This design was run with modified .lib files in place of the original ASAP7 PDK's. Gate delays, capacitances and power were changed (see the excerpt below), so these are not the results of the original ASAP7. The PDK's .lef, .gds and wire RC files are unchanged.

`src/rtl/panel_seq_pkg.sv`:
```
// panel_seq_pkg: shared definitions for the front-panel memory sequencer.
//   - state_t         : sequencer state encoding
//   - ADDR_W_DEF      : default panel/memory address width
//   - DATA_W_DEF      : default memory data width
//   - TIMEOUT_CYC_DEF : default grant-wait limit (PANEL_SEQ_TIMEOUT_EN builds)
package panel_seq_pkg;

    localparam int unsigned ADDR_W_DEF      = 16;
    localparam int unsigned DATA_W_DEF      = 8;
    localparam int unsigned TIMEOUT_CYC_DEF = 255;

    typedef enum logic [2:0] {
        ST_IDLE,
        ST_LOAD,
        ST_WRITE,
        ST_INC,
        ST_DEC,
        ST_READ,
        ST_DONE
    } state_t;

endpackage

```
`src/rtl/panel_mem_seq_if.sv`:
```
// panel_mem_seq_if: single-byte memory bus between the panel sequencer and
// the memory arbiter.
//   mem_req   : bus request (sequencer -> arbiter)
//   mem_we    : write enable, qualified by mem_req
//   mem_addr  : bus address
//   mem_wdata : write data
//   mem_gnt   : grant; transfer completes when mem_req & mem_gnt
//   mem_rdata : read data, valid in the grant cycle
// Modports: master (sequencer side), slave (arbiter/memory side).
interface panel_mem_seq_if #(
    parameter int unsigned ADDR_W = 16,
    parameter int unsigned DATA_W = 8
);
    logic              mem_req;
    logic              mem_we;
    logic [ADDR_W-1:0] mem_addr;
    logic [DATA_W-1:0] mem_wdata;
    logic              mem_gnt;
    logic [DATA_W-1:0] mem_rdata;

    modport master (
        output mem_req, mem_we, mem_addr, mem_wdata,
        input  mem_gnt, mem_rdata
    );

    modport slave (
        input  mem_req, mem_we, mem_addr, mem_wdata,
        output mem_gnt, mem_rdata
    );
endinterface

```
`src/rtl/panel_edge.sv`:
```
// panel_edge: rising-edge detector for one level input.
//   clk   : system clock
//   rst   : synchronous active-high reset
//   level : input level (already debounced / synchronous)
//   rise  : high in the first cycle that level is high
module panel_edge (
    input  logic clk,
    input  logic rst,
    input  logic level,
    output logic rise
);
    logic prev;

    always_ff @(posedge clk) begin
        if (rst) prev <= 1'b0;
        else     prev <= level;
    end

    assign rise = level & ~prev;
endmodule

```
`src/rtl/panel_mem_seq.sv`:
```
// panel_mem_seq: front-panel memory access sequencer. Turns load,
// store-increment and decrement button presses into single-byte memory
// transactions while the CPU is stopped, owns the panel address register
// and latches the byte read back for display.
//   clk, rst   : clock, synchronous active-high reset
//   stopped    : CPU halted; accesses only allowed while high
//   b_load, b_storeinc, b_dec : button levels
//   disp       : 24-bit panel entry
//   addr       : panel address register (also drives bus.mem_addr)
//   data_out   : last byte read at addr
//   busy       : high whenever the sequencer is not idle
//   clear_disp : one-cycle pulse asking the panel to clear its entry
//   err        : sticky grant-timeout flag
//   bus        : memory bus (master modport)
// Optional feature macro: PANEL_SEQ_TIMEOUT_EN enables the grant-wait
// timeout and err; otherwise the sequencer waits indefinitely, err = 0.
module panel_mem_seq
    import panel_seq_pkg::*;
#(
    parameter int unsigned ADDR_W      = ADDR_W_DEF,
    parameter int unsigned DATA_W      = DATA_W_DEF,
    parameter int unsigned TIMEOUT_CYC = TIMEOUT_CYC_DEF
) (
    input  logic              clk,
    input  logic              rst,
    input  logic              stopped,
    input  logic              b_load,
    input  logic              b_storeinc,
    input  logic              b_dec,
    input  logic [23:0]       disp,
    output logic [ADDR_W-1:0] addr,
    output logic [DATA_W-1:0] data_out,
    output logic              busy,
    output logic              clear_disp,
    output logic              err,
    panel_mem_seq_if.master   bus
);
    state_t            state;
    logic              load_e, st_e, dec_e, stop_e;
    logic              req_q, we_q;
    logic [DATA_W-1:0] wdata_q;
    logic              waiting;   // in a bus state with no grant this cycle
    logic              tmo;       // grant wait limit reached this cycle
    logic              accept;    // commands only taken when idle and stopped

    panel_edge u_edge_load (.clk(clk), .rst(rst), .level(b_load),     .rise(load_e));
    panel_edge u_edge_st   (.clk(clk), .rst(rst), .level(b_storeinc), .rise(st_e));
    panel_edge u_edge_dec  (.clk(clk), .rst(rst), .level(b_dec),      .rise(dec_e));
    panel_edge u_edge_stop (.clk(clk), .rst(rst), .level(stopped),    .rise(stop_e));

    assign accept  = (state == ST_IDLE) && stopped;
    assign waiting = ((state == ST_WRITE) || (state == ST_READ)) && !bus.mem_gnt;

`ifdef PANEL_SEQ_TIMEOUT_EN
    logic [7:0] wait_cnt;
    logic       err_q;

    assign tmo = waiting && (wait_cnt == 8'(TIMEOUT_CYC - 1));

    always_ff @(posedge clk) begin
        if (rst) begin
            wait_cnt <= '0;
            err_q    <= 1'b0;
        end else begin
            wait_cnt <= waiting ? wait_cnt + 8'd1 : '0;
            if (tmo)                   err_q <= 1'b1;
            else if (accept && load_e) err_q <= 1'b0;
        end
    end

    assign err = err_q;
`else
    assign tmo = 1'b0;
    assign err = 1'b0;
`endif

    always_ff @(posedge clk) begin
        if (rst) begin
            state      <= ST_IDLE;
            addr       <= '0;
            data_out   <= '0;
            busy       <= 1'b0;
            clear_disp <= 1'b0;
            req_q      <= 1'b0;
            we_q       <= 1'b0;
            wdata_q    <= '0;
        end else begin
            clear_disp <= 1'b0;
            case (state)
                ST_IDLE: begin
                    if (accept) begin
                        // Fixed priority: load > storeinc > dec > stopped edge.
                        if (load_e) begin
                            state <= ST_LOAD;
                            busy  <= 1'b1;
                        end else if (st_e) begin
                            state   <= ST_WRITE;
                            busy    <= 1'b1;
                            req_q   <= 1'b1;
                            we_q    <= 1'b1;
                            // Captured once so the bus stays stable while
                            // the panel entry changes during a grant wait.
                            wdata_q <= disp[DATA_W-1:0];
                        end else if (dec_e) begin
                            state <= ST_DEC;
                            busy  <= 1'b1;
                        end else if (stop_e) begin
                            state <= ST_READ;
                            busy  <= 1'b1;
                            req_q <= 1'b1;
                            we_q  <= 1'b0;
                        end
                    end
                end
                ST_LOAD: begin
                    addr  <= disp[ADDR_W-1:0];
                    state <= ST_READ;
                    req_q <= 1'b1;
                    we_q  <= 1'b0;
                end
                ST_INC, ST_DEC: begin
                    addr  <= (state == ST_INC) ? addr + 1'b1 : addr - 1'b1;
                    state <= ST_READ;
                    req_q <= 1'b1;
                    we_q  <= 1'b0;
                end
                ST_WRITE, ST_READ: begin
                    // A grant wins over stopped falling in the same cycle.
                    if (bus.mem_gnt) begin
                        req_q <= 1'b0;
                        we_q  <= 1'b0;
                        if (state == ST_READ) begin
                            data_out   <= bus.mem_rdata;
                            clear_disp <= 1'b1;
                            state      <= ST_DONE;
                        end else begin
                            state <= ST_INC;
                        end
                    end else if (!stopped || tmo) begin
                        req_q <= 1'b0;
                        we_q  <= 1'b0;
                        busy  <= 1'b0;
                        state <= ST_IDLE;
                    end
                end
                ST_DONE: begin
                    busy  <= 1'b0;
                    state <= ST_IDLE;
                end
                default: begin
                    busy  <= 1'b0;
                    req_q <= 1'b0;
                    we_q  <= 1'b0;
                    state <= ST_IDLE;
                end
            endcase
        end
    end

    assign bus.mem_req   = req_q;
    assign bus.mem_we    = we_q;
    assign bus.mem_addr  = addr;
    assign bus.mem_wdata = wdata_q;
endmodule

```
`src/flat_wrapper.sv`:
```
// flat-port wrapper written by rule: the top's interface ports become plain ports
module panel_mem_seq_flat import panel_seq_pkg::*;
#(
    parameter int unsigned ADDR_W      = ADDR_W_DEF,
    parameter int unsigned DATA_W      = DATA_W_DEF,
    parameter int unsigned TIMEOUT_CYC = TIMEOUT_CYC_DEF
)
  (clk, rst, stopped, b_load, b_storeinc, b_dec, disp, addr, data_out, busy, clear_disp, err, bus_mem_req, bus_mem_we, bus_mem_addr, bus_mem_wdata, bus_mem_gnt, bus_mem_rdata);
  panel_mem_seq_if #(.ADDR_W(ADDR_W), .DATA_W(DATA_W)) bus_i ();
  input  logic clk;
  input  logic rst;
  input  logic stopped;
  input  logic b_load;
  input  logic b_storeinc;
  input  logic b_dec;
  input  logic [23:0] disp;
  output logic [ADDR_W-1:0] addr;
  output logic [DATA_W-1:0] data_out;
  output logic busy;
  output logic clear_disp;
  output logic err;
  output wire logic [$bits(bus_i.mem_req)-1:0] bus_mem_req;
  output wire logic [$bits(bus_i.mem_we)-1:0] bus_mem_we;
  output wire logic [$bits(bus_i.mem_addr)-1:0] bus_mem_addr;
  output wire logic [$bits(bus_i.mem_wdata)-1:0] bus_mem_wdata;
  input wire logic [$bits(bus_i.mem_gnt)-1:0] bus_mem_gnt;
  input wire logic [$bits(bus_i.mem_rdata)-1:0] bus_mem_rdata;
  assign bus_mem_req = bus_i.mem_req;
  assign bus_mem_we = bus_i.mem_we;
  assign bus_mem_addr = bus_i.mem_addr;
  assign bus_mem_wdata = bus_i.mem_wdata;
  assign bus_i.mem_gnt = bus_mem_gnt;
  assign bus_i.mem_rdata = bus_mem_rdata;
  panel_mem_seq #(.ADDR_W(ADDR_W), .DATA_W(DATA_W), .TIMEOUT_CYC(TIMEOUT_CYC)) u_core (.clk(clk), .rst(rst), .stopped(stopped), .b_load(b_load), .b_storeinc(b_storeinc), .b_dec(b_dec), .disp(disp), .addr(addr), .data_out(data_out), .busy(busy), .clear_disp(clear_disp), .err(err), .bus(bus_i));
endmodule
```
`config.mk`:
```
export PLATFORM = asap7
export DESIGN_NAME = panel_mem_seq_flat
export DESIGN_NICKNAME = d
export VERILOG_FILES = /design/src/rtl/panel_seq_pkg.sv /design/src/rtl/panel_mem_seq_if.sv /design/src/rtl/panel_edge.sv /design/src/rtl/panel_mem_seq.sv /design/src/flat_wrapper.sv
export SDC_FILE = /design/constraint.sdc
export NUM_CORES = 1
export LEC_CHECK = 0
export ABC_AREA = 1
export BUFFER_PORTS_ARGS = -buffer_cell BUFx2_ASAP7_75t_R
export CAP_MARGIN = 5
export CORE_ASPECT_RATIO = 2
export CORE_MARGIN = 1
export CORE_UTILIZATION = 41
export CORNER = TC
export DETAILED_ROUTE_END_ITERATION = 16
export GPL_TIMING_DRIVEN = 1
export PLACE_DENSITY = 0.76
export SYNTH_ARGS = -nofsm -noshare
export SYNTH_HDL_FRONTEND = slang
export SYNTH_SLANG_ARGS = --single-unit
export TC_NLDM_LIB_FILES = /design/modified/asap7sc7p5t_AO_RVT_TT_nldm_211120.lib /design/modified/asap7sc7p5t_INVBUF_RVT_TT_nldm_220122.lib /design/modified/asap7sc7p5t_OA_RVT_TT_nldm_211120.lib /design/modified/asap7sc7p5t_SIMPLE_RVT_TT_nldm_211120.lib /design/modified/asap7sc7p5t_SEQ_RVT_TT_nldm_220123.lib
```
`constraint.sdc`:
```
# times in ps, capacitances in fF
create_clock -name clk -period 260 [get_ports clk]
set_clock_uncertainty 15 [all_clocks]
set_input_delay 13 -clock clk [delete_from_list [all_inputs] [get_ports clk]]
set_output_delay 13 -clock clk [all_outputs]
set_load 2 [all_outputs]
```
`asap7_excerpts/config.mk`:
```
# From asap7/config.mk (excerpt)
# A value set with ?= is a default, which the design's own settings replace.
export DONT_USE_CELLS          = *x1p*_ASAP7* *xp*_ASAP7*
export DONT_USE_CELLS          += SDF* ICG*
export PLACE_DENSITY ?= 0.60
export MIN_ROUTING_LAYER       ?= M2
export MIN_CLK_ROUTING_LAYER   ?= M4
export MAX_ROUTING_LAYER       ?= M7
```
`asap7_excerpts/tech.lef`:
```
# From asap7/lef/asap7_tech_1x_201209.lef (excerpt)
LAYER M1
  TYPE ROUTING ;
  DIRECTION VERTICAL ;
  PITCH 0.036 ;
  WIDTH 0.018 ;
END M1
LAYER M2
  TYPE ROUTING ;
  DIRECTION HORIZONTAL ;
  WIDTH 0.018 ;
  PITCH 0.045 0.036 ;
END M2
LAYER M3
  TYPE ROUTING ;
  DIRECTION VERTICAL ;
  PITCH 0.036 ;
  WIDTH 0.018 ;
END M3
LAYER M4
  TYPE ROUTING ;
  DIRECTION HORIZONTAL ;
  PITCH 0.048 ;
  WIDTH 0.024 ;
END M4
LAYER M5
  TYPE ROUTING ;
  DIRECTION VERTICAL ;
  PITCH 0.048 ;
  WIDTH 0.024 ;
END M5
LAYER M6
  TYPE ROUTING ;
  DIRECTION HORIZONTAL ;
  PITCH 0.064 ;
  WIDTH 0.032 ;
END M6
LAYER M7
  TYPE ROUTING ;
  DIRECTION VERTICAL ;
  PITCH 0.064 ;
  WIDTH 0.032 ;
  TYPE ROUTING ;
  DIRECTION VERTICAL ;
END M7
# From asap7/lef/asap7sc7p5t_28_R_1x_220121a.lef (excerpt)
SITE asap7sc7p5t
  CLASS CORE ;
  SIZE 0.054 BY 0.270 ;
END asap7sc7p5t
```
`asap7_excerpts/setRC.tcl`:
```
# From asap7/setRC.tcl (excerpt)
# kohm/um and fF/um, for estimates until the routed wires are extracted.
set_layer_rc -layer M2 -resistance 4.62311E-02 -capacitance 1.84542E-01
set_layer_rc -layer M3 -resistance 3.63251E-02 -capacitance 1.53955E-01
set_layer_rc -layer M4 -resistance 2.03083E-02 -capacitance 1.89434E-01
set_layer_rc -layer M5 -resistance 1.93005E-02 -capacitance 1.71593E-01
set_layer_rc -layer M6 -resistance 1.18619E-02 -capacitance 1.76146E-01
set_layer_rc -layer M7 -resistance 1.25311E-02 -capacitance 1.47030E-01
set_wire_rc -signal -resistance 3.23151E-02 -capacitance 1.73323E-01
set_wire_rc -clock -resistance 5.13971E-02 -capacitance 1.44549E-01
```
`asap7_excerpts/modified/cells.lib`:
```
/* modified .lib: these are not the original PDK's values */
/* An excerpt, not the whole library; the values are the modified ones that the flow read. It holds,
   for a selection of cell families, the type with the most instances after synthesis. It also
   covers part of the worst setup path after synthesis. Some of that path's arcs have their delay
   table, with only the index points near the path's slews and loads. Of an arc's conditions, only
   those that set its delay on the path are kept. The other tables are samples, cut to their first
   index points. Units and nominal conditions, the same in each file, are given once. Everything
   else is left out. */
/* /design/modified/asap7sc7p5t_AO_RVT_TT_nldm_211120.lib (modified) */
library (asap7sc7p5t_AO_RVT_TT_nldm_211120) {
  delay_model : table_lookup;
  capacitive_load_unit (1,ff);
  leakage_power_unit : "1pW";
  time_unit : "1ps";
  voltage_unit : "1V";
  nom_voltage : 0.7;
  lu_table_template (delay_template_7x7_x1) {
    variable_1 : input_net_transition;
    variable_2 : total_output_net_capacitance;
  }
  power_lut_template (power_template_7x7_x1) {
    variable_1 : input_transition_time;
    variable_2 : total_output_net_capacitance;
  }
  cell (AO21x1_ASAP7_75t_R) {
    area : 0.08748;
    leakage_power () {
      value : 167.44;
    }
    pin (Y) {
      direction : output;
      function : "(A1 * A2) + (B)";
      internal_power () {
        related_pin : "B";
        when : "(!A1 * !A2)";
        rise_power (power_template_7x7_x1) {
          index_1 ("5, 10");
          index_2 ("0.72, 1.44");
          values ( \
            "0.133415, 0.138766", \
            "0.127924, 0.132973" \
          );
        }
      }
    }
    pin (A1) {
      direction : input;
      capacitance : 0.611627;
      rise_capacitance : 0.611627;
      fall_capacitance : 0.602227;
    }
    pin (A2) {
      direction : input;
      capacitance : 0.627022;
      rise_capacitance : 0.627022;
      fall_capacitance : 0.626571;
    }
    pin (B) {
      direction : input;
      capacitance : 0.627811;
      rise_capacitance : 0.620961;
      fall_capacitance : 0.627811;
    }
  }
  cell (AOI21x1_ASAP7_75t_R) {
    area : 0.11664;
    pin (Y) {
      direction : output;
      function : "(!A1 * !B) + (!A2 * !B)";
      timing () {
        related_pin : "B";
        timing_sense : negative_unate;
        timing_type : combinational;
        when : "(A1 * !A2)";
        cell_rise (delay_template_7x7_x1) {
          index_1 ("40, 80");
          index_2 ("1.44, 2.88, 5.76");
          values ( \
            "17.2363, 22.2643, 30.7141", \
            "22.4839, 29.2578, 40.0683" \
          );
        }
      }
    }
    pin (A1) {
      direction : input;
      capacitance : 1.22377;
      rise_capacitance : 1.20871;
      fall_capacitance : 1.22377;
    }
    pin (A2) {
      direction : input;
      capacitance : 1.05962;
      rise_capacitance : 1.05962;
      fall_capacitance : 1.05871;
    }
    pin (B) {
      direction : input;
      capacitance : 1.24781;
      rise_capacitance : 1.24781;
      fall_capacitance : 1.24564;
    }
  }
}
/* /design/modified/asap7sc7p5t_INVBUF_RVT_TT_nldm_220122.lib (modified) */
library (asap7sc7p5t_INVBUF_RVT_TT_nldm_211120) {
  lu_table_template (delay_template_7x7_x1) {
    variable_1 : input_net_transition;
    variable_2 : total_output_net_capacitance;
  }
  cell (BUFx2_ASAP7_75t_R) {
    area : 0.0729;
    leakage_power () {
      value : 207.368;
    }
    pin (Y) {
      direction : output;
      function : "A";
    }
    pin (A) {
      direction : input;
      capacitance : 0.502222;
      rise_capacitance : 0.502222;
      fall_capacitance : 0.502176;
    }
  }
  cell (BUFx4f_ASAP7_75t_R) {
    area : 0.11664;
    pin (Y) {
      direction : output;
      function : "A";
      timing () {
        related_pin : "A";
        timing_sense : positive_unate;
        timing_type : combinational;
        cell_rise (delay_template_7x7_x1) {
          index_1 ("20, 40, 80");
          index_2 ("5.76, 11.52, 23.04");
          values ( \
            "16.3234, 20.2916, 27.9189", \
            "19.7625, 23.7813, 31.4988", \
            "24.4392, 28.4597, 36.1597" \
          );
        }
      }
    }
    pin (A) {
      direction : input;
      capacitance : 0.943939;
      rise_capacitance : 0.943939;
      fall_capacitance : 0.943525;
    }
  }
  cell (INVx1_ASAP7_75t_R) {
    area : 0.04374;
    leakage_power () {
      value : 82.3657;
    }
    pin (Y) {
      direction : output;
      function : "!A";
      timing () {
        related_pin : "A";
        timing_sense : negative_unate;
        timing_type : combinational;
        cell_rise (delay_template_7x7_x1) {
          index_1 ("5, 10, 20");
          index_2 ("0.72, 1.44");
          values ( \
            "7.59787, 10.8254", \
            "9.5693, 12.7775", \
            "12.7525, 16.7955" \
          );
        }
      }
    }
    pin (A) {
      direction : input;
      capacitance : 0.762511;
      rise_capacitance : 0.762511;
      fall_capacitance : 0.762166;
    }
  }
}
/* /design/modified/asap7sc7p5t_OA_RVT_TT_nldm_211120.lib (modified) */
library (asap7sc7p5t_OA_RVT_TT_nldm_211120) {
  lu_table_template (delay_template_7x7_x1) {
    variable_1 : input_net_transition;
    variable_2 : total_output_net_capacitance;
  }
  power_lut_template (power_template_7x7_x1) {
    variable_1 : input_transition_time;
    variable_2 : total_output_net_capacitance;
  }
  cell (OA21x2_ASAP7_75t_R) {
    area : 0.10206;
    leakage_power () {
      value : 188.491;
    }
    pin (Y) {
      direction : output;
      function : "(A1 * B) + (A2 * B)";
      internal_power () {
        related_pin : "B";
        when : "(!A1 * A2)";
        rise_power (power_template_7x7_x1) {
          index_1 ("5, 10");
          index_2 ("1.44, 2.88, 5.76");
          values ( \
            "0.16305, 0.17093, 0.178924", \
            "0.159574, 0.167216, 0.175415" \
          );
        }
      }
    }
    pin (A1) {
      direction : input;
      capacitance : 0.521403;
      rise_capacitance : 0.514316;
      fall_capacitance : 0.521403;
    }
    pin (A2) {
      direction : input;
      capacitance : 0.549798;
      rise_capacitance : 0.548889;
      fall_capacitance : 0.549798;
    }
    pin (B) {
      direction : input;
      capacitance : 0.538295;
      rise_capacitance : 0.538295;
      fall_capacitance : 0.531204;
    }
  }
  cell (OAI21x1_ASAP7_75t_R) {
    area : 0.11664;
    pin (Y) {
      direction : output;
      function : "(!A1 * !A2) + (!B)";
      timing () {
        related_pin : "A2";
        timing_sense : negative_unate;
        timing_type : combinational;
        cell_rise (delay_template_7x7_x1) {
          index_1 ("10, 20");
          index_2 ("2.88, 5.76");
          values ( \
            "17.5594, 27.2897", \
            "19.8848, 29.6237" \
          );
        }
      }
    }
    pin (A1) {
      direction : input;
      capacitance : 1.04566;
      rise_capacitance : 1.04566;
      fall_capacitance : 1.03123;
    }
    pin (A2) {
      direction : input;
      capacitance : 0.895347;
      rise_capacitance : 0.895347;
      fall_capacitance : 0.895277;
    }
    pin (B) {
      direction : input;
      capacitance : 1.17565;
      rise_capacitance : 1.17364;
      fall_capacitance : 1.17565;
    }
  }
}
/* /design/modified/asap7sc7p5t_SIMPLE_RVT_TT_nldm_211120.lib (modified) */
library (asap7sc7p5t_SIMPLE_RVT_TT_nldm_211120) {
  lu_table_template (delay_template_7x7_x1) {
    variable_1 : input_net_transition;
    variable_2 : total_output_net_capacitance;
  }
  cell (AND2x2_ASAP7_75t_R) {
    area : 0.08748;
    leakage_power () {
      value : 182.739;
    }
    pin (Y) {
      direction : output;
      function : "(A * B)";
      timing () {
        related_pin : "A";
        timing_sense : positive_unate;
        timing_type : combinational;
        cell_rise (delay_template_7x7_x1) {
          index_1 ("5, 10, 20");
          index_2 ("1.44, 2.88");
          values ( \
            "17.6594, 20.9158", \
            "18.7602, 22.0068", \
            "20.8582, 24.0992" \
          );
        }
      }
    }
    pin (A) {
      direction : input;
      capacitance : 0.492993;
      rise_capacitance : 0.492993;
      fall_capacitance : 0.479505;
    }
    pin (B) {
      direction : input;
      capacitance : 0.536848;
      rise_capacitance : 0.536546;
      fall_capacitance : 0.536848;
    }
  }
  cell (FAx1_ASAP7_75t_R) {
    area : 0.20412;
    leakage_power () {
      value : 244.017;
    }
    pin (CON) {
      direction : output;
      function : "(!A * !B) + (!A * !CI) + (!B * !CI)";
      timing () {
        related_pin : "CI";
        timing_sense : negative_unate;
        timing_type : combinational;
        when : "(A * !B)";
        cell_fall (delay_template_7x7_x1) {
          index_1 ("5, 10, 20");
          index_2 ("1.44, 2.88");
          values ( \
            "21.3332, 31.0645", \
            "23.2786, 33.0184", \
            "26.911, 36.7605" \
          );
        }
      }
    }
    pin (SN) {
      direction : output;
      function : "(A * B * !CI) + (A * !B * CI) + (!A * B * CI) + (!A * !B * !CI)";
    }
    pin (A) {
      direction : input;
      capacitance : 2.33851;
      rise_capacitance : 2.33381;
      fall_capacitance : 2.33851;
    }
    pin (B) {
      direction : input;
      capacitance : 2.55579;
      rise_capacitance : 2.5547;
      fall_capacitance : 2.55579;
    }
    pin (CI) {
      direction : input;
      capacitance : 1.91291;
      rise_capacitance : 1.91014;
      fall_capacitance : 1.91291;
    }
  }
  cell (NAND2x1_ASAP7_75t_R) {
    area : 0.08748;
    leakage_power () {
      value : 83.9367;
    }
    pin (Y) {
      direction : output;
      function : "(!A) + (!B)";
    }
    pin (A) {
      direction : input;
      capacitance : 0.910968;
      rise_capacitance : 0.910968;
      fall_capacitance : 0.877653;
    }
    pin (B) {
      direction : input;
      capacitance : 0.911105;
      rise_capacitance : 0.909736;
      fall_capacitance : 0.911105;
    }
  }
  cell (NAND2x2_ASAP7_75t_R) {
    area : 0.1458;
    pin (Y) {
      direction : output;
      function : "(!A) + (!B)";
      timing () {
        related_pin : "B";
        timing_sense : negative_unate;
        timing_type : combinational;
        cell_rise (delay_template_7x7_x1) {
          index_1 ("20, 40, 80");
          index_2 ("2.88, 5.76, 11.52");
          values ( \
            "14.5506, 19.6092, 29.5394", \
            "19.4759, 25.8706, 36.1301", \
            "26.5721, 35.1822, 48.1624" \
          );
        }
      }
    }
    pin (A) {
      direction : input;
      capacitance : 1.76829;
      rise_capacitance : 1.76829;
      fall_capacitance : 1.69974;
    }
    pin (B) {
      direction : input;
      capacitance : 1.87636;
      rise_capacitance : 1.87509;
      fall_capacitance : 1.87636;
    }
  }
  cell (NOR2x1_ASAP7_75t_R) {
    area : 0.08748;
    leakage_power () {
      value : 93.5516;
    }
    pin (Y) {
      direction : output;
      function : "(!A * !B)";
    }
    pin (A) {
      direction : input;
      capacitance : 1.16158;
      rise_capacitance : 1.11794;
      fall_capacitance : 1.16158;
    }
    pin (B) {
      direction : input;
      capacitance : 1.17993;
      rise_capacitance : 1.17993;
      fall_capacitance : 1.17706;
    }
  }
  cell (NOR2x2_ASAP7_75t_R) {
    area : 0.1458;
    pin (Y) {
      direction : output;
      function : "(!A * !B)";
      timing () {
        related_pin : "B";
        timing_sense : negative_unate;
        timing_type : combinational;
        cell_fall (delay_template_7x7_x1) {
          index_1 ("20, 40");
          index_2 ("5.76, 11.52");
          values ( \
            "19.2159, 28.2606", \
            "25.2891, 35.1432" \
          );
        }
      }
    }
    pin (A) {
      direction : input;
      capacitance : 2.23972;
      rise_capacitance : 2.16066;
      fall_capacitance : 2.23972;
    }
    pin (B) {
      direction : input;
      capacitance : 2.37896;
      rise_capacitance : 2.37896;
      fall_capacitance : 2.37048;
    }
  }
  cell (OR3x1_ASAP7_75t_R) {
    area : 0.08748;
    leakage_power () {
      value : 81.0049;
    }
    pin (Y) {
      direction : output;
      function : "(A) + (B) + (C)";
      timing () {
        related_pin : "A";
        timing_sense : positive_unate;
        timing_type : combinational;
        cell_rise (delay_template_7x7_x1) {
          index_1 ("5, 10, 20");
          index_2 ("0.72, 1.44");
          values ( \
            "13.1717, 16.2013", \
            "14.8306, 17.8546", \
            "17.6768, 20.7081" \
          );
        }
      }
    }
    pin (A) {
      direction : input;
      capacitance : 0.591509;
      rise_capacitance : 0.591509;
      fall_capacitance : 0.589412;
    }
    pin (B) {
      direction : input;
      capacitance : 0.553062;
      rise_capacitance : 0.541743;
      fall_capacitance : 0.553062;
    }
    pin (C) {
      direction : input;
      capacitance : 0.553348;
      rise_capacitance : 0.540973;
      fall_capacitance : 0.553348;
    }
  }
  cell (TIELOx1_ASAP7_75t_R) {
    area : 0.04374;
    leakage_power () {
      value : 1.70526;
    }
    pin (L) {
      direction : output;
      function : "0";
    }
  }
  cell (XOR2x1_ASAP7_75t_R) {
    area : 0.17496;
    leakage_power () {
      value : 310.975;
    }
    pin (Y) {
      direction : output;
      function : "(A * !B) + (!A * B)";
      timing () {
        related_pin : "A";
        timing_sense : positive_unate;
        timing_type : combinational;
        when : "!B";
        cell_fall (delay_template_7x7_x1) {
          index_1 ("10, 20");
          index_2 ("0.72, 1.44");
          values ( \
            "21.6515, 23.4512", \
            "23.9494, 25.7615" \
          );
        }
      }
    }
    pin (A) {
      direction : input;
      capacitance : 1.30634;
      rise_capacitance : 1.30634;
      fall_capacitance : 1.29239;
    }
    pin (B) {
      direction : input;
      capacitance : 1.30942;
      rise_capacitance : 1.30942;
      fall_capacitance : 1.27349;
    }
  }
}
/* /design/modified/asap7sc7p5t_SEQ_RVT_TT_nldm_220123.lib (modified) */
library (asap7sc7p5t_SEQ_RVT_TT_nldm_220123) {
  lu_table_template (delay_template_7x7) {
    variable_1 : input_net_transition;
    variable_2 : total_output_net_capacitance;
  }
  power_lut_template (passive_power_template_7x1) {
    variable_1 : input_transition_time;
  }
  cell (DFFHQNx1_ASAP7_75t_R) {
    area : 0.2916;
    leakage_power () {
      value : 222.845;
    }
    pin (QN) {
      direction : output;
      function : "IQN";
      timing () {
        related_pin : "CLK";
        timing_sense : non_unate;
        timing_type : rising_edge;
        cell_rise (delay_template_7x7) {
          index_1 ("5, 10");
          index_2 ("2.88, 5.76");
          values ( \
            "39.3986, 48.1816", \
            "40.5423, 49.3242" \
          );
        }
      }
    }
    pin (CLK) {
      direction : input;
      capacitance : 0.455747;
      rise_capacitance : 0.455488;
      fall_capacitance : 0.455747;
      internal_power () {
        when : "(!D * !QN)";
        fall_power (passive_power_template_7x1) {
          index_1 ("5, 10");
          values ( \
            "0.837802, 0.832791" \
          );
        }
      }
    }
    pin (D) {
      direction : input;
      capacitance : 0.536469;
      rise_capacitance : 0.536469;
      fall_capacitance : 0.533478;
    }
    ff (IQN,IQNN) {
      clocked_on : "CLK";
      next_state : "!D";
    }
  }
}
```
Results with the modified .lib:
== Use of the excerpt's cells after synthesis ==
{| class="wikitable"
|+ Cells by type
! cell !! count !! total area (um^2)
|-
| OA21x2 || 56 || 5.715
|-
| INVx1 || 56 || 2.449
|-
| DFFHQNx1 || 43 || 12.539
|-
| AO21x1 || 39 || 3.412
|-
| AOI21x1 || 35 || 4.082
|-
| NAND2x1 || 30 || 2.624
|-
| BUFx2 || 25 || 1.822
|-
| OAI21x1 || 17 || 1.983
|-
| AND2x2 || 16 || 1.400
|-
| NOR2x1 || 10 || 0.875
|-
| NAND2x2 || 8 || 1.166
|-
| OR3x1 || 5 || 0.437
|-
| BUFx4f || 3 || 0.350
|-
| XOR2x1 || 2 || 0.350
|-
| FAx1 || 1 || 0.204
|-
| NOR2x2 || 1 || 0.146
|-
| TIELOx1 || 1 || 0.044
|-
| types not in the excerpt (23) || 63 || 9.112
|-
| all cells || 411 || 48.712
|}

== Slew, load and delay along the worst setup path after synthesis ==
OpenSTA, ideal clock, no wires.

* Kind: register to register
* Clock arrival at the launching flip-flop: 0.0 ps

{| class="wikitable"
|+ Arcs
! cell !! pins !! edges !! slew at the input (ps) !! fanout !! output load (fF) !! arc delay (ps) !! output arrival (ps)
|-
| DFFHQNx1 || CLK->QN || rise->rise || 0.0 || 4 || 5.41 || 46.0 || 46.0
|-
| NOR2x2 || B->Y || rise->fall || 38.2 || 8 || 9.39 || 30.9 || 76.9
|-
| NAND2x2 || B->Y || fall->rise || 37.7 || 8 || 4.80 || 23.1 || 100.0
|-
| BUFx4f || A->Y || rise->rise || 26.7 || 10 || 8.19 || 19.2 || 119.1
|-
| FAx1 || CI->CON || rise->fall || 14.7 || 2 || 1.80 || 27.4 || 146.5
|-
| AOI21x1 || B->Y || fall->rise || 52.0 || 2 || 1.60 || 19.4 || 166.0
|-
| AOI21x1 || A2->Y || rise->fall || 22.8 || 3 || 3.21 || 14.2 || 180.2
|-
| OAI21x1 || A2->Y || fall->rise || 19.6 || 5 || 4.47 || 25.2 || 205.4
|-
| AOI21x1 || A2->Y || rise->fall || 40.2 || 1 || 1.29 || 12.0 || 217.4
|-
| XOR2x1 || A->Y || fall->fall || 13.7 || 1 || 0.60 || 22.2 || 239.6
|-
| AO21x1 || A1->Y || fall->fall || 11.2 || 1 || 1.06 || 17.0 || 256.6
|-
| AOI21x1 || A2->Y || fall->rise || 8.9 || 1 || 0.54 || 7.8 || 264.4
|}

* Data arrival time: 264.4 ps
* Data required time: 232.7 ps
* Setup slack: -31.7 ps

Results with the modified .lib:
==> metrics.md <==
| Metric | Value |
|---|---|
| Status | `finished clean` |
| Simple-gate share of the synthesized area | `between 20% and 30%` |
| Net Sw Frac | `44.0%` |
| Nets | `around 600` |
| WL final | `1150 um` |
| P_int | `roughly 1.3 mW` |
| Slew @ Worst Pin | `between 70 and 80 ps` |
| CP max stage delay | `between 40 and 50 ps` |
| Die footprint | `around 170 um^2` |
| DRC | `0` |
| Worst r2r src | `u_core.state[1]` |
| CP delay by family, top | `simple AND/OR/NAND/NOR gates` |
| Count of input and output buffers | `82` |
| Fin cells | `roughly 670` |
| Vert. Die Dim | `approximately 17 um` |
| Gp weighted congestion | `between 0.5 and 0.6` |
| Power Density | `between 30,000 and 40,000 nW/um^2` |
| CP Capture Type | `flop` |
| Max VDD drop | `about 9.6 mV` |
| Sw Pwr | `0.981 mW` |
| Initial Util | `42.0%` |
| Drt first-iter violations | `34` |
| Worst setup SP type | `flop` |
| Synthesized cell area | `approximately 49 um^2` |
| DR pass1 iterations | `4` |
| Critical Path Start | `u_core.state[1]` |
| CTS Root Buffer Type | `BUFx4` |
| Critical-path maximum fanout | `6` |
| Slowest-stage cell, CP | `DFFHQNx1` |
| Global route overflow | `0` |
| Post-synth top flop | `DFFHQNx1` |
| Setup CP Type | `flop to flop` |
| Final setup vio count | `0` |
| WP buf/inv | `4` |
| Clock buffer depth | `2` |
| Ant diodes | `0` |
| Num Clock Sinks | `43` |
| R2r setup slk | `approximately 5.6 ps` |
| XOR/XNOR Fraction of Synth Area | `roughly 2.4%` |
| Hold_sp | `rst` |
| M4 wire length | `70 um` |
| WP data required | `275 ps` |
| Flop pwr share | `between 20% and 30%` |
| Share of the synthesized area in the top cell type | `about 26%` |
| Reg clk slew, reported paths | `roughly 18 ps` |
| GRT Util Overall | `under 10%` |
| #FFs+latches synth | `43` |
| Setup TNS | `0 ps` |
| Final worst path period need | `around 250 ps` |
| Worst EP arrival | `around 270 ps` |
| Final Hold Fails | `0` |
| Cell count after placement | `just under 600` |
| Sequential area share after synthesis | `approximately a quarter` |
| Area fraction in compound gates after synthesis | `37.1%` |
| Fin crit share | `a little under 100%` |
| Clock power share | `6.7%` |
| # H-tree levels | `2` |
| Post-detail-place hpwl | `869 um` |
| Wl on M2 | `339 um` |
| Syn avg cell area | `between 0.1 and 0.15 um^2` |
| Vias | `just over 4,000` |
| Cells after synthesis | `411` |
| Share of post-route cells with drive strength above 1 | `52.0%` |
| Layout fillers | `603` |
| Commonest non-fill, non-tap cell in the layout | `BUFx2` |
| Largest net degree at the start of global routing | `27` |
| IO Pins | `roughly 90` |
| Hold Crit Class | `input pin to flop` |
| Async SR Flop Fraction | `0%` |
| Post-route ant nets | `0` |
| Pleak | `about 71 nW` |
| Row Count | `between 50 and 60` |
| Synth cell types | `40` |
| Adder-Cell Fraction of Synth Area | `less than 1%` |
| Total power draw | `around 2.2 mW` |
| Placed inst area | `56.8 um^2` |
| Critical path's most frequent cell | `INVx1` |
| Max transition margin | `75.6%` |
| Vias per inst | `6.02` |
| Vias in the first global route | `between 4,000 and 5,000` |
| Inserted Clock Buffers | `5` |
| Synth area leader | `DFFHQNx1` |
| CTS tree | `built` |
| Final instance area | `~63 um^2` |
| Logic pwr share | `~72%` |
| Syn Nets | `around 450` |
| Synth area leaders | `DFFHQNx1, OA21x2, AOI21x1` |
| Main combinational cell family by area after synthesis | `compound AO/OA/AOI/OAI gates` |
| Layout Utilization | `between 50% and 60%` |
| Slew Viols, Final | `0` |
| WL M3 | `691 um` |
| WL/cell | `about 1.7 um` |
| Core Area | `116 um^2` |
| First-pass GRT wire length | `1870 um` |
| Clock Latency Late Sink | `about 38 ps` |
| YS warnings | `1` |
| Fmax | `approximately 3.9 GHz` |
| Max Cap Violations | `0` |
| Die span in x | `just under 10 um` |
| Critical path, cell by cell | `BUFx3, AND3x4, INVx2, OR3x1, OAI21x1, INVx1, AND2x2, INVx1, OA211x2` |
| Commonest non-fill, non-tap cells in the layout | `BUFx2, INVx1, OA21x2` |
| Layout area overhead | `30.2%` |
-- worst reg2reg max path, delay by kind of cell (launching register included) --
| family | cells | stage delay [ps] |
|---|---|---|
| buffers and inverters | 4 | 63 |
| DFF | 1 | 42 |
| and+or+nand+nor | 3 | 86 |
| AOI/OAI and AO/OA | 2 | 43 |
-- area by class of cell --
| type | count | area, um^2 | area share, % |
|---|---|---|---|
| Timing Repair Buffer | 177 | 13.5 | 21.3 |
| Inverter | 63 | 2.86 | 4.51 |
| Tap cell | 112 | 3.27 | 5.15 |
| Sequential cell | 43 | 12.6 | 19.8 |
| Clock inverter | 2 | 0.146 | 0.230 |
| Multi-Input combinational cell | 268 | 30.1 | 47.4 |
| Clock buffer | 6 | 0.948 | 1.49 |
| Tie cell | 1 | 0.0437 | 0.0690 |
-- per-stage QoR --
stage,worst slack (ps),hold WS (ps)
after floorplan,-22.2,4.38
after global placement,6.12,17.2
after detailed placement,3.63,18.2
after CTS,6.01,0.448
after global routing,-1.80,0.706
final,5.62,2.18
-- state kept, by name, summed over array words and instances, names as in the netlist --
| register | flops |
|---|---|
| u_core.addr | 16 |
| u_core.bus.mem_wdata | 8 |
| u_core.data_out | 8 |
| u_core.state | 3 |
| u_core.bus.mem_req | 1 |
| u_core.bus.mem_we | 1 |
| u_core.busy | 1 |
| u_core.clear_disp | 1 |
| u_core.u_edge_dec.prev | 1 |
| u_core.u_edge_load.prev | 1 |
| u_core.u_edge_st.prev | 1 |
| u_core.u_edge_stop.prev | 1 |
-- worst paths after layout --
check                                     endpoint  cells after the start
worst min register to register      u_core.addr[3]                      1
worst max register to register     u_core.state[1]                      9
worst max-delay path               u_core.state[1]                      9
worst min-delay path            u_core.bus.mem_req                      3
-- metal layers --
metal / vias to the layer above / GRT usage, % / share of wire [%]
M7: - / 0 / 0
M6: 0 / 0 / 0
M5: 0 / 3.19 / 4.3
M4: 51 / 2.21 / 6.1
M3: 194 / 21.2 / 60
M2: 2166 / 13.8 / 29
M1: 1635 / - / -
-- synth_stat cells (2+ instances only) --
master / n
AND2x2: 16
AND3x1: 5
AO21x1: 39
AO32x1: 2
AOI211x1: 2
AOI21x1: 35
AOI221x1: 3
AOI22x1: 9
BUFx12f: 3
BUFx2: 25
BUFx4f: 3
BUFx6f: 3
DFFHQNx1: 43
INVx1: 56
INVx2: 7
NAND2x1: 30
NAND2x2: 8
NAND3x1: 13
NOR2x1: 10
OA21x2: 56
OAI21x1: 17
OR3x1: 5
XNOR2x2: 2
XOR2x1: 2
XOR2x2: 2
-- power groups by stage --
stage               Sequential (mW)  Clock, mW  Combinational [mW]
global placement              0.479          0                1.54
global route                  0.471      0.156                1.69
floorplan                     0.477          0                1.32
finish                        0.468      0.149                1.62
detailed placement            0.480          0                1.56
CTS                           0.468      0.151                1.58
-- kinds of logic (layout without fill, tap and decap cells) --
logic type      Yosys count  after routing
flops                    43             43
xor+xnor                  7              7
fa+ha+maj                 1              1
simple gates             94             94
other cells               1              1
buf+inv                  99            248
compound gates          166            166
-- repair_timing --
action | CTS | global route
hold buffers | 66 | 0
endpoints found under the setup margin | 0 | 9
setup buffers | 0 | 2
resized for setup | 0 | 6
hold endpoints to repair | 37 | 0
Note: power is estimated with default switching activity, not from simulation.
